<file path="config.mk">
export PLATFORM = ihp-sg13g2
export DESIGN_NAME = digit_entry
export DESIGN_NICKNAME = d
export VERILOG_FILES = /design/src/rtl/digit_entry_pkg.sv /design/src/rtl/key_debounce.sv /design/src/rtl/digit_entry.sv
export SDC_FILE = /design/constraint.sdc
export NUM_CORES = 1
export LEC_CHECK = 0
export BUFFER_PORTS_ARGS = -buffer_cell sg13g2_buf_4
export CAP_MARGIN = 25
export CORE_ASPECT_RATIO = 2
export CORE_UTILIZATION = 35
export DETAILED_ROUTE_END_ITERATION = 10
export HOLD_SLACK_MARGIN = 0.05
export REMOVE_ABC_BUFFERS = 1
export SKIP_LAST_GASP = 1
export SLEW_MARGIN = 20
export SYNTH_ARGS = -nofsm -noshare
export SYNTH_HDL_FRONTEND = slang
export SYNTH_SLANG_ARGS = --single-unit
</file>
<file path="constraint.sdc">
create_clock -name i_clk -period 2.2 [get_ports i_clk]
set_input_delay 0.11 -clock i_clk [delete_from_list [all_inputs] [get_ports i_clk]]
set_output_delay 0.11 -clock i_clk [all_outputs]
set_load 0.05 [all_outputs]
</file>
<file path="src/rtl/digit_entry_pkg.sv">
// digit_entry_pkg: shared types for the keypad digit-entry block.
// Holds the debounce FSM state enum, the BCD digit type and MAX_DIGIT.
package digit_entry_pkg;

    typedef enum logic [1:0] {
        ST_IDLE,
        ST_PRESS,
        ST_HELD,
        ST_RELEASE
    } deb_state_e;

    typedef logic [3:0] digit_t;

    localparam digit_t MAX_DIGIT = 4'd9;

endpackage

</file>
<file path="src/rtl/key_debounce.sv">
// key_debounce: 2-flop synchronizer plus press/release debounce FSM.
// Ports: i_clk, i_rst (sync, active high), i_key_digit, i_key_valid in;
//        o_accept (one-cycle pulse per debounced press), o_accept_digit out.
module key_debounce
    import digit_entry_pkg::*;
#(
    parameter int DEBOUNCE = 16
) (
    input  logic   i_clk,
    input  logic   i_rst,
    input  digit_t i_key_digit,
    input  logic   i_key_valid,
    output logic   o_accept,
    output digit_t o_accept_digit
);

    localparam logic [7:0] DEB = 8'(DEBOUNCE);

    logic       r_s1_v;
    logic       r_s2_v;
    digit_t     r_s1_d;
    digit_t     r_s2_d;
    deb_state_e r_state;
    logic [7:0] r_cnt;
    digit_t     r_digit;
    logic       r_accept;
    logic [7:0] w_cnt_inc;

    assign w_cnt_inc      = r_cnt + 8'd1;
    assign o_accept       = r_accept;
    assign o_accept_digit = r_digit;

    always_ff @(posedge i_clk) begin
        if (i_rst) begin
            r_s1_v   <= 1'b0;
            r_s2_v   <= 1'b0;
            r_s1_d   <= '0;
            r_s2_d   <= '0;
            r_state  <= ST_IDLE;
            r_cnt    <= '0;
            r_digit  <= '0;
            r_accept <= 1'b0;
        end else begin
            r_s1_v   <= (i_key_valid == 1'b1);
            r_s2_v   <= r_s1_v;
            r_s1_d   <= i_key_digit;
            r_s2_d   <= r_s1_d;
            r_accept <= 1'b0;
            unique case (r_state)
                ST_IDLE: begin
                    if (r_s2_v && r_s2_d <= MAX_DIGIT) begin
                        r_state <= ST_PRESS;
                        r_digit <= r_s2_d;
                        r_cnt   <= 8'd1;
                    end
                end
                ST_PRESS: begin
                    // an out-of-range code mid-press counts as no key
                    if (!r_s2_v || r_s2_d > MAX_DIGIT) begin
                        r_state <= ST_IDLE;
                        r_cnt   <= '0;
                    end else if (r_s2_d != r_digit) begin
                        r_digit <= r_s2_d;
                        r_cnt   <= 8'd1;
                    end else if (w_cnt_inc == DEB) begin
                        r_state  <= ST_HELD;
                        r_cnt    <= w_cnt_inc;
                        r_accept <= 1'b1;
                    end else begin
                        r_cnt <= w_cnt_inc;
                    end
                end
                ST_HELD: begin
                    if (!r_s2_v) begin
                        r_state <= ST_RELEASE;
                        r_cnt   <= 8'd1;
                    end
                end
                ST_RELEASE: begin
                    // a bounce back to pressed re-holds without a new accept
                    if (r_s2_v) begin
                        r_state <= ST_HELD;
                    end else if (w_cnt_inc == DEB) begin
                        r_state <= ST_IDLE;
                        r_cnt   <= '0;
                    end else begin
                        r_cnt <= w_cnt_inc;
                    end
                end
            endcase
        end
    end

endmodule

</file>
<file path="src/rtl/digit_entry.sv">
// digit_entry: debounced keypad digit entry with a BCD shift buffer and a
// committed-value register handed off via value_valid/value_ready.
// Ports: i_clk, i_rst, i_key_digit, i_key_valid, i_clear, i_enter,
//        i_value_ready in; o_digits, o_count, o_key_strobe, o_value,
//        o_value_valid out.
module digit_entry
    import digit_entry_pkg::*;
#(
    parameter int DEBOUNCE = 16,
    parameter int DIGITS   = 4
) (
    input  logic                  i_clk,
    input  logic                  i_rst,
    input  logic [3:0]            i_key_digit,
    input  logic                  i_key_valid,
    input  logic                  i_clear,
    input  logic                  i_enter,
    input  logic                  i_value_ready,
    output logic [4*DIGITS-1:0]   o_digits,
    output logic [3:0]            o_count,
    output logic                  o_key_strobe,
    output logic [4*DIGITS-1:0]   o_value,
    output logic                  o_value_valid
);

    localparam logic [3:0] FULL = 4'(DIGITS);

    logic [4*DIGITS-1:0] r_digits;
    logic [3:0]          r_count;
    logic                r_strobe;
    logic [4*DIGITS-1:0] r_value;
    logic                r_value_valid;

    logic                w_accept;
    digit_t              w_accept_digit;
    logic                w_commit;
    logic [4*DIGITS-1:0] w_single;
    logic [4*DIGITS-1:0] w_shift;

    key_debounce #(
        .DEBOUNCE (DEBOUNCE)
    ) u_deb (
        .i_clk          (i_clk),
        .i_rst          (i_rst),
        .i_key_digit    (i_key_digit),
        .i_key_valid    (i_key_valid),
        .o_accept       (w_accept),
        .o_accept_digit (w_accept_digit)
    );

    assign w_commit = i_enter && (r_count != 4'd0) && !r_value_valid;
    assign w_single = (4*DIGITS)'(w_accept_digit);
    assign w_shift  = (r_digits << 4) | w_single;

    always_ff @(posedge i_clk) begin
        if (i_rst) begin
            r_digits      <= '0;
            r_count       <= '0;
            r_strobe      <= 1'b0;
            r_value       <= '0;
            r_value_valid <= 1'b0;
        end else begin
            r_strobe <= 1'b0;
            if (r_value_valid && i_value_ready) begin
                r_value_valid <= 1'b0;
            end
            if (i_clear) begin
                r_digits <= '0;
                r_count  <= '0;
            end else if (w_commit) begin
                // commit takes the pre-accept buffer; a coincident key
                // starts the freshly emptied buffer
                r_value       <= r_digits;
                r_value_valid <= 1'b1;
                if (w_accept) begin
                    r_digits <= w_single;
                    r_count  <= 4'd1;
                    r_strobe <= 1'b1;
                end else begin
                    r_digits <= '0;
                    r_count  <= '0;
                end
            end else if (w_accept && r_count < FULL) begin
                r_digits <= w_shift;
                r_count  <= r_count + 4'd1;
                r_strobe <= 1'b1;
            end
        end
    end

    assign o_digits      = r_digits;
    assign o_count       = r_count;
    assign o_key_strobe  = r_strobe;
    assign o_value       = r_value;
    assign o_value_valid = r_value_valid;

endmodule

</file>
# [Word-level counts from Yosys, hierarchy flattened]
# Index checks and enable logic that the tools add are counted.
[totals] in_bits=10 out_inout_bits=38 wordCells=84 regBits=63
[classes] bitwise=3 n_eq_ne=13 magnitude_cmp=3 n_mux=32 reduce_logical=18 add_sub_neg=2
[op_table] cell="2-to-1 mux 8 bit" n=6
[op_table] cell="2-to-1 mux 16 bit" n=2
[op_table] cell="case mux 8 bit (4 select lines)" n=1
[op_table] cell="2-to-1 mux 4 bit" n=6
[op_table] cell="bitwise OR 16 x 4 -> 16 bit" n=1
[op_table] cell="2-to-1 mux 2 bit" n=7
[op_table] cell="adder 8 x 1 -> 8 bit, second input constant" n=1
[op_table] cell="equality test 8 x 5 -> 1 bit, second input constant" n=1
[op_table] cell="2-to-1 mux 1 bit" n=8
[op_table] cell="case mux 2 bit (4 select lines)" n=1
[op_table] cell="case mux 4 bit (2 select lines)" n=1
[op_table] cell="inequality test 2 bit, second input constant" n=3
[op_table] cell="inequality test 3 x 1 -> 1 bit, second input constant" n=2
[op_table] cell="logical AND 1 bit" n=5
[op_table] cell="AND reduction 5 bit" n=1
[op_table] cell="adder 4 x 1 -> 4 bit, second input constant" n=1
[op_table] cell="equality test 2 bit, second input constant" n=2
[op_table] cell="> comparator 4 bit, second input constant" n=1
[op_table] cell="<= comparator 4 bit, second input constant" n=1
[op_table] cell="< comparator 4 x 3 -> 1 bit, second input constant" n=1
[op_table] cell="inequality test 2 x 1 -> 1 bit, second input constant" n=2
[op_table] cell="inequality test 4 bit" n=1
[op_table] cell="AND reduction 4 bit" n=1
[op_table] cell="nonzero test 2 bit" n=2
[op_table] cell="11 further kinds" n=13

# [Longest topological paths before layout]
# Gate-level depths: netlist of run 1.
[depth] word_depth=6 depth_mapped=6 depth_no_buf=5

# [Cells and area by module]
# From an unflattened synthesis of run 1, not the netlist that was laid out.
[unflattened] hier_cells=295 area_unflattened_um2=5306.9
[modules_own_cells] module="digit_entry" instances=1 cells_each=174 area_each_um2=3070.0
[modules_own_cells] module="key_debounce" instances=1 cells_each=121 area_each_um2=2236.9

# [Least setup slack after synthesis of run 1]
# Ideal clock, no wire load.
[synth_path] path_type="register to register" from="reg r_count[3], in the netlist o_count[3]" to="reg r_value[10], in the netlist o_value[10]" stages_incl_launch_ff=7 arrival_time_ps=1028 path_slack_ps=1046 setup_ps=126 period_less_slack_ps=1154 cell_sequence="dfrbpq_1 -> nor4_2 -> or3_1 -> buf_2 -> buf_1 -> nand2_1 -> a21oi_1"
[synth_between] elab_chain_len=4
[synth_rtl] element="start, declared" line_no="digit_entry.sv:29" text="logic [3:0] r_count;"
[synth_rtl] element="start signal, assigned" line_no="digit_entry.sv:85" text="r_count <= r_count + 4'd1;"
[synth_rtl] element="nonzero test 4 bit" line_no="digit_entry.sv:51" text="assign w_commit = i_enter && (r_count != 4'd0) && !r_value_valid;"
[synth_rtl] element="logical AND 1 bit (2 in a row)" line_no="digit_entry.sv:51"
[synth_rtl] element="AND reduction 2 bit (no source line)"
[synth_rtl] element="end signal, assigned" line_no="digit_entry.sv:73" text="r_value <= r_digits;"
[synth_rtl] element="end, declared" line_no="digit_entry.sv:31" text="logic [4*DIGITS-1:0] r_value;"
# No other way between the ends.
# A chain may end at the register's enable or synchronous reset.

# [Worst setup path in the final report of run 1]
[layout_path] from="reg u_deb.r_s2_d[1]" to="reg u_deb.r_cnt[2]"
[layout_between] elab_chain_len=4 word_cells_on_any_way=10 cone_classes="order compare (2); eq/ne (2); mux (3); reduce/logical (3)"
[layout_rtl] element="start, declared" line_no="key_debounce.sv:22" text="digit_t r_s2_d;"
[layout_rtl] element="start signal, assigned" line_no="key_debounce.sv:47" text="r_s2_d <= r_s1_d;"
[layout_rtl] element="> comparator 4 bit (tied with other cells)" line_no="key_debounce.sv:59" text="if (!r_s2_v || r_s2_d > MAX_DIGIT) begin"
[layout_rtl] element="logical OR 1 bit (tied with other cells)" line_no="key_debounce.sv:59"
[layout_rtl] element="2-to-1 mux 8 bit / inequality test 2 x 1 -> 1 bit (equally long branches)"
[layout_rtl] element="case mux 8 bit (4 select lines) / AND reduction 3 bit (equally long branches)"
[layout_rtl] element="end signal, assigned" line_no="key_debounce.sv:67" text="r_cnt <= w_cnt_inc;"
[layout_rtl] element="end signal, assigned" line_no="key_debounce.sv:70" text="r_cnt <= w_cnt_inc;"
[layout_rtl] element="end signal, assigned" line_no="key_debounce.sv:87" text="r_cnt <= w_cnt_inc;"
[layout_rtl] element="end, declared" line_no="key_debounce.sv:24" text="logic [7:0] r_cnt;"
# Parallel ways exist; a longest one is shown, timed or not.

==> results.py, run 1 <==
metrics = {
    "status": {
        "status": "finished with violations",
        "violations": "max-fanout violations",
    },
    "die": {
        "dieArea_um2": 24800,
        "coreArea_um2": 14100,
        "die_h_um": 206,
        "boundaryPins": 48,
        "die_w_um": 120,
        "placementRows": 44,
        "initial_core_util": 0.361,
        "tap_cells": 0,
    },
    "setup_path": {
        "r2r-start": "u_deb.r_s2_d[1]$_SDFF_PP0_",
        "crit_chain": "o21ai_1 > a221oi_1 > nand3b_1 > xor2_1 > nor2_2",
        "r2r_cells": 5,
        "end_kind": "register",
        "r2r_end": "u_deb.r_cnt[2]$_SDFFE_PP0P_",
        "criticalPathCategory": "reg -> reg",
        "ff2ff_setup_slack_ns": 0.80,
        "cp.arrival_ns": 1.56,
        "crit_fanout": 8,
        "crit_required_ns": 2.37,
        "critPathLaunchType": "register",
        "critPathSlowestCell": "a221oi_1",
        "cp_slowest_stage_delay_ns": 0.51,
    },
    "sta": {
        "timing.slew.headroom": 0.782,
        "rsz0062_at_grt": "no",
        "hold_viol_final": 0,
        "tns_ns": 0,
        "period_needed_ns": 1.40,
        "setup-violations-final": 0,
        "timing.final.crit_share": 0.634,
        "drv_fanout": 1,
        "fmax_mhz": 717,
        "slew_violations": 0,
        "worst_slew_pin_slew_ns": 0.546,
        "skew_ns": 0.00887,
    },
    "cells_and_area": {
        "fin_nets": 435,
        "instances_no_fill": 424,
        "fillerInstances": 805,
        "diodes": 0,
        "drive_above_1_share": 0.165,
        "postLayoutCoreUtil": 0.501,
        "syn_to_final_growth_pct": 38.7,
    },
    "job": {
        "drv_cap": 0,
    },
    "grt": {
        "grt_pass1_vias": 2242,
        "grt_max_degree": 17,
        "grt_pass1_wl_um": 14600,
        "antenna_found_initial": 0,
        "gr-total-overflow": 0,
        "groute.usage.overall": 0.0555,
    },
    "synth": {
        "seq_area_frac_synth": 0.605,
        "ys_ff_latch": 63,
        "netlist_area_um2": 5100,
        "synth_cells": 291,
        "yosys_warnings": 1,
        "synth.distinct_cells": 31,
        "syn-mean-instance-area_um2": 17.5,
    },
    "routing": {
        "wl_um": 9050,
        "drt_iter0_markers": 137,
        "ant_nets": 0,
        "routed_via_density": 5.24,
        "first_pass_iters": 4,
        "drc": 0,
        "wl_per_cell_um": 21.3,
        "vias": 2223,
    },
    "pwr": {
        "power.switching_w": 0.000444,
        "p_int_w": 0.00268,
        "comb_power_share": 0.021,
        "clkPwrFrac": 0.476,
        "power_density_nw_per_um2": 441,
        "swShare": 0.142,
        "vdd_ir_drop_max_v": 0.00250,
        "seqPwrFrac": 0.502,
        "leakage_nw": 486,
    },
    "cts": {
        "cts_buffer_depth": 2,
        "clk_latency_ns": 0.30,
        "root_buffer": "buf_8",
        "tritoncts": "done",
        "numCtsBuffers": 17,
        "clkTransAtPathRegs_ns": 0.03,
        "cts_sinks": 63,
        "cts_resized": 0,
        "htreeDepth": 4,
        "hold_buffers": 5,
        "cts_setup_buffers": 0,
    },
    "worst_hold_path": {
        "hold_path.class": "in -> reg",
        "hold_path.startpoint": "i_clear",
        "holdPathStages": 3,
        "holdPathEnd": "o_count[3]$_SDFFE_PP0P_",
    },
    "place": {
        "gp_congestion": 0.481,
        "hpwl_um": 7090,
        "dp.cells": 400,
        "port_buffers": 47,
    },
}
-- power by group through the flow --
stage / combinational (W) / clock [W] / sequential (W)
after global routing: 0.0000759 / 0.00156 / 0.00157
after floorplan: 0.0000346 / 0 / 0.00158
after CTS: 0.0000648 / 0.00151 / 0.00157
final: 0.0000667 / 0.00149 / 0.00157
after global placement: 0.0000585 / 0 / 0.00158
after detailed placement: 0.0000593 / 0 / 0.00158
-- registers in the layout, summed over array words and instances (netlist names), 2 cells and up --
name                  count
o_value                  16
u_deb.r_state             2
u_deb.r_cnt               8
u_deb.r_s2_d              4
u_deb.r_s1_d              4
o_digits                 16
o_count                   4
u_deb.o_accept_digit      4
-- layer usage --
metal   track usage  wire length (µm)
Metal4            0               142
Metal5            0                 0
Metal2        0.156              5470
Metal3       0.0741              3440
-- area by class of cell --
type / instances / area [µm²] / share of cell area
clock inverter: 1 / 5.44 / 0.000769
sequential: 63 / 3090 / 0.436
multi-input combinational: 201 / 1830 / 0.259
tie: 63 / 457 / 0.0646
timing repair buffer: 66 / 875 / 0.124
inverter: 13 / 70.8 / 0.0100
clock buffer: 17 / 749 / 0.106
-- cells in the final DEF, fill, tap and decap left out, drive strengths merged, types with 3 or more instances in the layout --
cell type,n
xnor2,10
a21oi,38
nand4,4
nor4,5
a22oi,5
nand2,73
nor2b,14
o21ai,9
dfrbpq,63
dlygate4sd3,6
and3,3
buf,77
nor2,16
tiehi,63
and2,4
inv,14
nor3,8
-- cell usage after synthesis --
cell / count / area (µm²)
a21o_1: 1 / 12.7
a21oi_1: 38 / 345
a221oi_1: 2 / 29.0
a22oi_1: 5 / 54.2
and2_1: 4 / 36.3
and3_1: 3 / 38.1
and4_1: 1 / 14.5
buf_1: 10 / 72.6
buf_2: 2 / 18.1
buf_4: 1 / 14.5
dfrbpq_1: 63 / 3090
inv_1: 13 / 70.8
nand2_1: 72 / 523
nand2_2: 1 / 10.9
nand2b_1: 2 / 18.1
nand3_1: 2 / 18.1
nand3b_1: 1 / 12.7
nand4_1: 4 / 43.5
nor2_1: 15 / 109
nor2_2: 1 / 10.9
nor2b_1: 14 / 127
nor3_1: 6 / 54.4
nor3_2: 2 / 32.7
nor4_1: 3 / 32.7
nor4_2: 2 / 43.5
o21ai_1: 9 / 81.6
or3_1: 1 / 12.7
or4_1: 1 / 14.5
tiehi: 1 / 7.26
xnor2_1: 10 / 145
xor2_1: 1 / 14.5
-- per-stage QoR --
step	worst slack, ns	area (µm²)	hold slack (ns)	power, W
floorplan	0.943	5450	0.163	0.00161
global placement	0.873	6230	0.247	0.00164
detailed placement	0.818	6230	0.252	0.00164
CTS	0.817	7060	0.0508	0.00315
global route	0.728	7080	0.0621	0.00320
finish	0.804	7080	0.0660	0.00312
-- kinds of logic after synthesis --
| logic type | synth area share |
|---|---|
| flops | 0.605 |
| buf+inv | 0.0345 |
| simple gates | 0.226 |
| xor+xnor | 0.0313 |
| compound gates | 0.102 |
| other cells | 0.00142 |
-- worst max path at each step --
stage               slack, ns                          end                       start  cells past startpoint
finish                   0.80  u_deb.r_cnt[2]$_SDFFE_PP0P_  u_deb.r_s2_d[1]$_SDFF_PP0_                      5
global route             0.73  u_deb.r_cnt[2]$_SDFFE_PP0P_  u_deb.r_s2_d[1]$_SDFF_PP0_                      5
CTS                      0.82  u_deb.r_cnt[2]$_SDFFE_PP0P_  u_deb.r_s2_d[1]$_SDFF_PP0_                      5
detailed placement       0.82  u_deb.r_cnt[2]$_SDFFE_PP0P_  u_deb.r_s2_d[1]$_SDFF_PP0_                      5
global placement         0.87  u_deb.r_cnt[2]$_SDFFE_PP0P_  u_deb.r_s2_d[1]$_SDFF_PP0_                      5
floorplan                0.94     o_digits[0]$_SDFFE_PP0P_    o_value_valid$_SDFF_PP0_                      5
-- worst max-delay path, delay by kind of cell, from the launching register on --
| kind | cells | cell delay, ns |
|---|---|---|
| xor+xnor | 1 | 0.13 |
| compound gates | 2 | 0.71 |
| flops | 1 | 0.20 |
| simple gates | 2 | 0.23 |
Power figures use the tool's default switching activity.
==> run 2, diff against run 1 <==
Clock period 2.2 ns to 1.17 ns, I/O delays scaled along.
==> results.py, run 2 (synthesized netlist as in run 1, its figures left out) <==
metrics = {
    "status": {
        "status": "finished with violations",
        "violations": "max-fanout violations",
    },
    "die": {
        "die_w_um": 120,
        "tap_cells": 0,
        "coreArea_um2": 14100,
        "dieArea_um2": 24800,
        "initial_core_util": 0.361,
        "die_h_um": 206,
        "placementRows": 44,
        "boundaryPins": 48,
    },
    "routing": {
        "metal2_length_um": 5620,
        "wl_metal3_um": 3380,
        "routed_via_density": 5.17,
        "drc": 0,
        "first_pass_iters": 4,
        "wl_per_cell_um": 21.3,
        "wl_um": 9310,
        "wl_metal4_um": 292,
        "vias": 2264,
        "drt_iter0_markers": 111,
        "ant_nets": 0,
    },
    "cells_and_area": {
        "drive_above_1_share": 0.194,
        "postLayoutCoreUtil": 0.515,
        "mostFrequentLayoutCells": "72 x nand2_1, 63 x tiehi, 62 x dfrbpq_1",
        "instances_no_fill": 438,
        "finalInstanceArea_um2": 7280,
        "syn_to_final_growth_pct": 42.6,
        "final_common_cell": "nand2_1",
        "fillerInstances": 784,
        "fin_nets": 449,
        "diodes": 0,
    },
    "setup_path": {
        "crit_path_frequent_cell": "o21ai_1",
        "cp.arrival_ns": 1.26,
        "critPathSlowestCell": "dfrbpq_2",
        "r2r_end": "u_deb.r_cnt[7]$_SDFFE_PP0P_",
        "criticalPathCategory": "reg -> reg",
        "crit_required_ns": 1.35,
        "cp_slowest_stage_delay_ns": 0.19,
        "crit_chain": "o21ai_1 > buf_2 > buf_1 > a221oi_1 > o21ai_1 > buf_4 > nor2_1",
        "crit_end": "u_deb.r_cnt[7]$_SDFFE_PP0P_",
        "ff2ff_setup_slack_ns": 0.09,
        "critPathLaunchType": "register",
        "crit_fanout": 6,
        "startpoint": "u_deb.r_s2_d[2]$_SDFF_PP0_",
        "r2r-start": "u_deb.r_s2_d[2]$_SDFF_PP0_",
        "end_kind": "register",
        "r2r_cells": 7,
    },
    "sta": {
        "hold_viol_final": 0,
        "skew_ns": 0.00364,
        "fmax_mhz": 922,
        "timing.slew.headroom": 0.886,
        "drv_fanout": 1,
        "setup-violations-final": 0,
        "holdWs_ns": 0.100,
        "timing.final.crit_share": 0.927,
        "period_needed_ns": 1.08,
        "worst_slew_pin_slew_ns": 0.285,
        "slew_violations": 0,
    },
    "cts": {
        "clk_latency_ns": 0.29,
        "root_buffer": "buf_8",
        "tritoncts": "done",
        "clkTransAtPathRegs_ns": 0.03,
        "numCtsBuffers": 17,
        "htreeDepth": 4,
        "cts_buffer_depth": 2,
        "cts_sinks": 63,
    },
    "place": {
        "port_buffers": 47,
        "place_area_um2": 6360,
        "hpwl_um": 7440,
        "dp.cells": 411,
        "gp_congestion": 0.477,
    },
    "pwr": {
        "power_density_nw_per_um2": 809,
        "vdd_ir_drop_max_v": 0.00868,
        "swShare": 0.142,
        "p_int_w": 0.00505,
        "seqPwrFrac": 0.501,
        "finalPower_w": 0.00588,
        "comb_power_share": 0.024,
        "leakage_nw": 481,
        "power.switching_w": 0.000838,
        "clkPwrFrac": 0.474,
    },
    "grt": {
        "antenna_found_initial": 0,
        "groute.usage.overall": 0.0568,
        "grt_pass1_wl_um": 15000,
        "grt_max_degree": 17,
        "grt_pass1_vias": 2277,
        "gr-total-overflow": 0,
    },
    "worst_hold_path": {
        "hold_path.startpoint": "i_enter",
        "hold_path.class": "in -> reg",
    },
    "job": {
        "drv_cap": 0,
    },
}
[run 2: cell count changes in the layout (fill, tap and decap cells not counted), sizes merged]
cell	delta
buf	+12
dlygate4sd3	+2
[run 2: critical path, delay by kind of cell, from the launching register on]
kind,cells,cell delay [ns]
compound gates,3,0.37
buf+inv,3,0.37
flops,1,0.19
simple gates,1,0.04
[run 2: worst min path at each step]
stage	to	slack [ns]	depth (start not counted)
detailed placement	u_deb.r_s1_d[0]$_SDFF_PP0_	0.21	2
global placement	u_deb.r_s1_v$_SDFF_PP0_	0.21	2
global route	o_count[1]$_SDFFE_PP0P_	0.09	3
floorplan	o_value[0]$_SDFFE_PP0P_	0.11	1
CTS	o_count[1]$_SDFFE_PP0P_	0.08	3
finish	o_count[1]$_SDFFE_PP0P_	0.10	3
[run 2: metrics by stage]
| stage | worst slack (ns) | TNS (ns) |
|---|---|---|
| floorplan | -0.0873 | -0.349 |
| global placement | 0.105 | 0 |
| detailed placement | 0.0628 | 0 |
| CTS | 0.0569 | 0 |
| global route | -0.0129 | -0.0316 |
| finish | 0.0855 | 0 |
[run 2: per-layer routing]
layer   global-route usage  share of wire
Metal5                   0         0.0013
Metal4             0.00334          0.031
Metal3              0.0750           0.36
Metal2               0.158           0.60
[run 2: layout make-up]
class	instances	area, µm²	area share
Tie cell	63	457	0.0628
Multi-Input combinational cell	201	1850	0.255
Timing Repair Buffer	80	1050	0.145
Sequential cell	63	3090	0.424
Clock inverter	1	5.44	0.000748
Clock buffer	17	749	0.103
Inverter	13	70.8	0.00973
[run 2: repair_timing]
action / CTS / global route
setup endpoints to repair: 0 / 21
hold buffers: 8 / 0
endpoints found under the hold margin: 12 / 0
gates resized for setup: 0 / 9
setup buffers: 0 / 1
[run 2: power by group through the flow]
| stage | clock, W | sequential (W) | combinational [W] |
|---|---|---|---|
| floorplan | 0 | 0.00297 | 0.0000650 |
| global placement | 0 | 0.00297 | 0.000119 |
| detailed placement | 0 | 0.00297 | 0.000120 |
| CTS | 0.00286 | 0.00295 | 0.000138 |
| global route | 0.00294 | 0.00295 | 0.000161 |
| finish | 0.00279 | 0.00295 | 0.000144 |
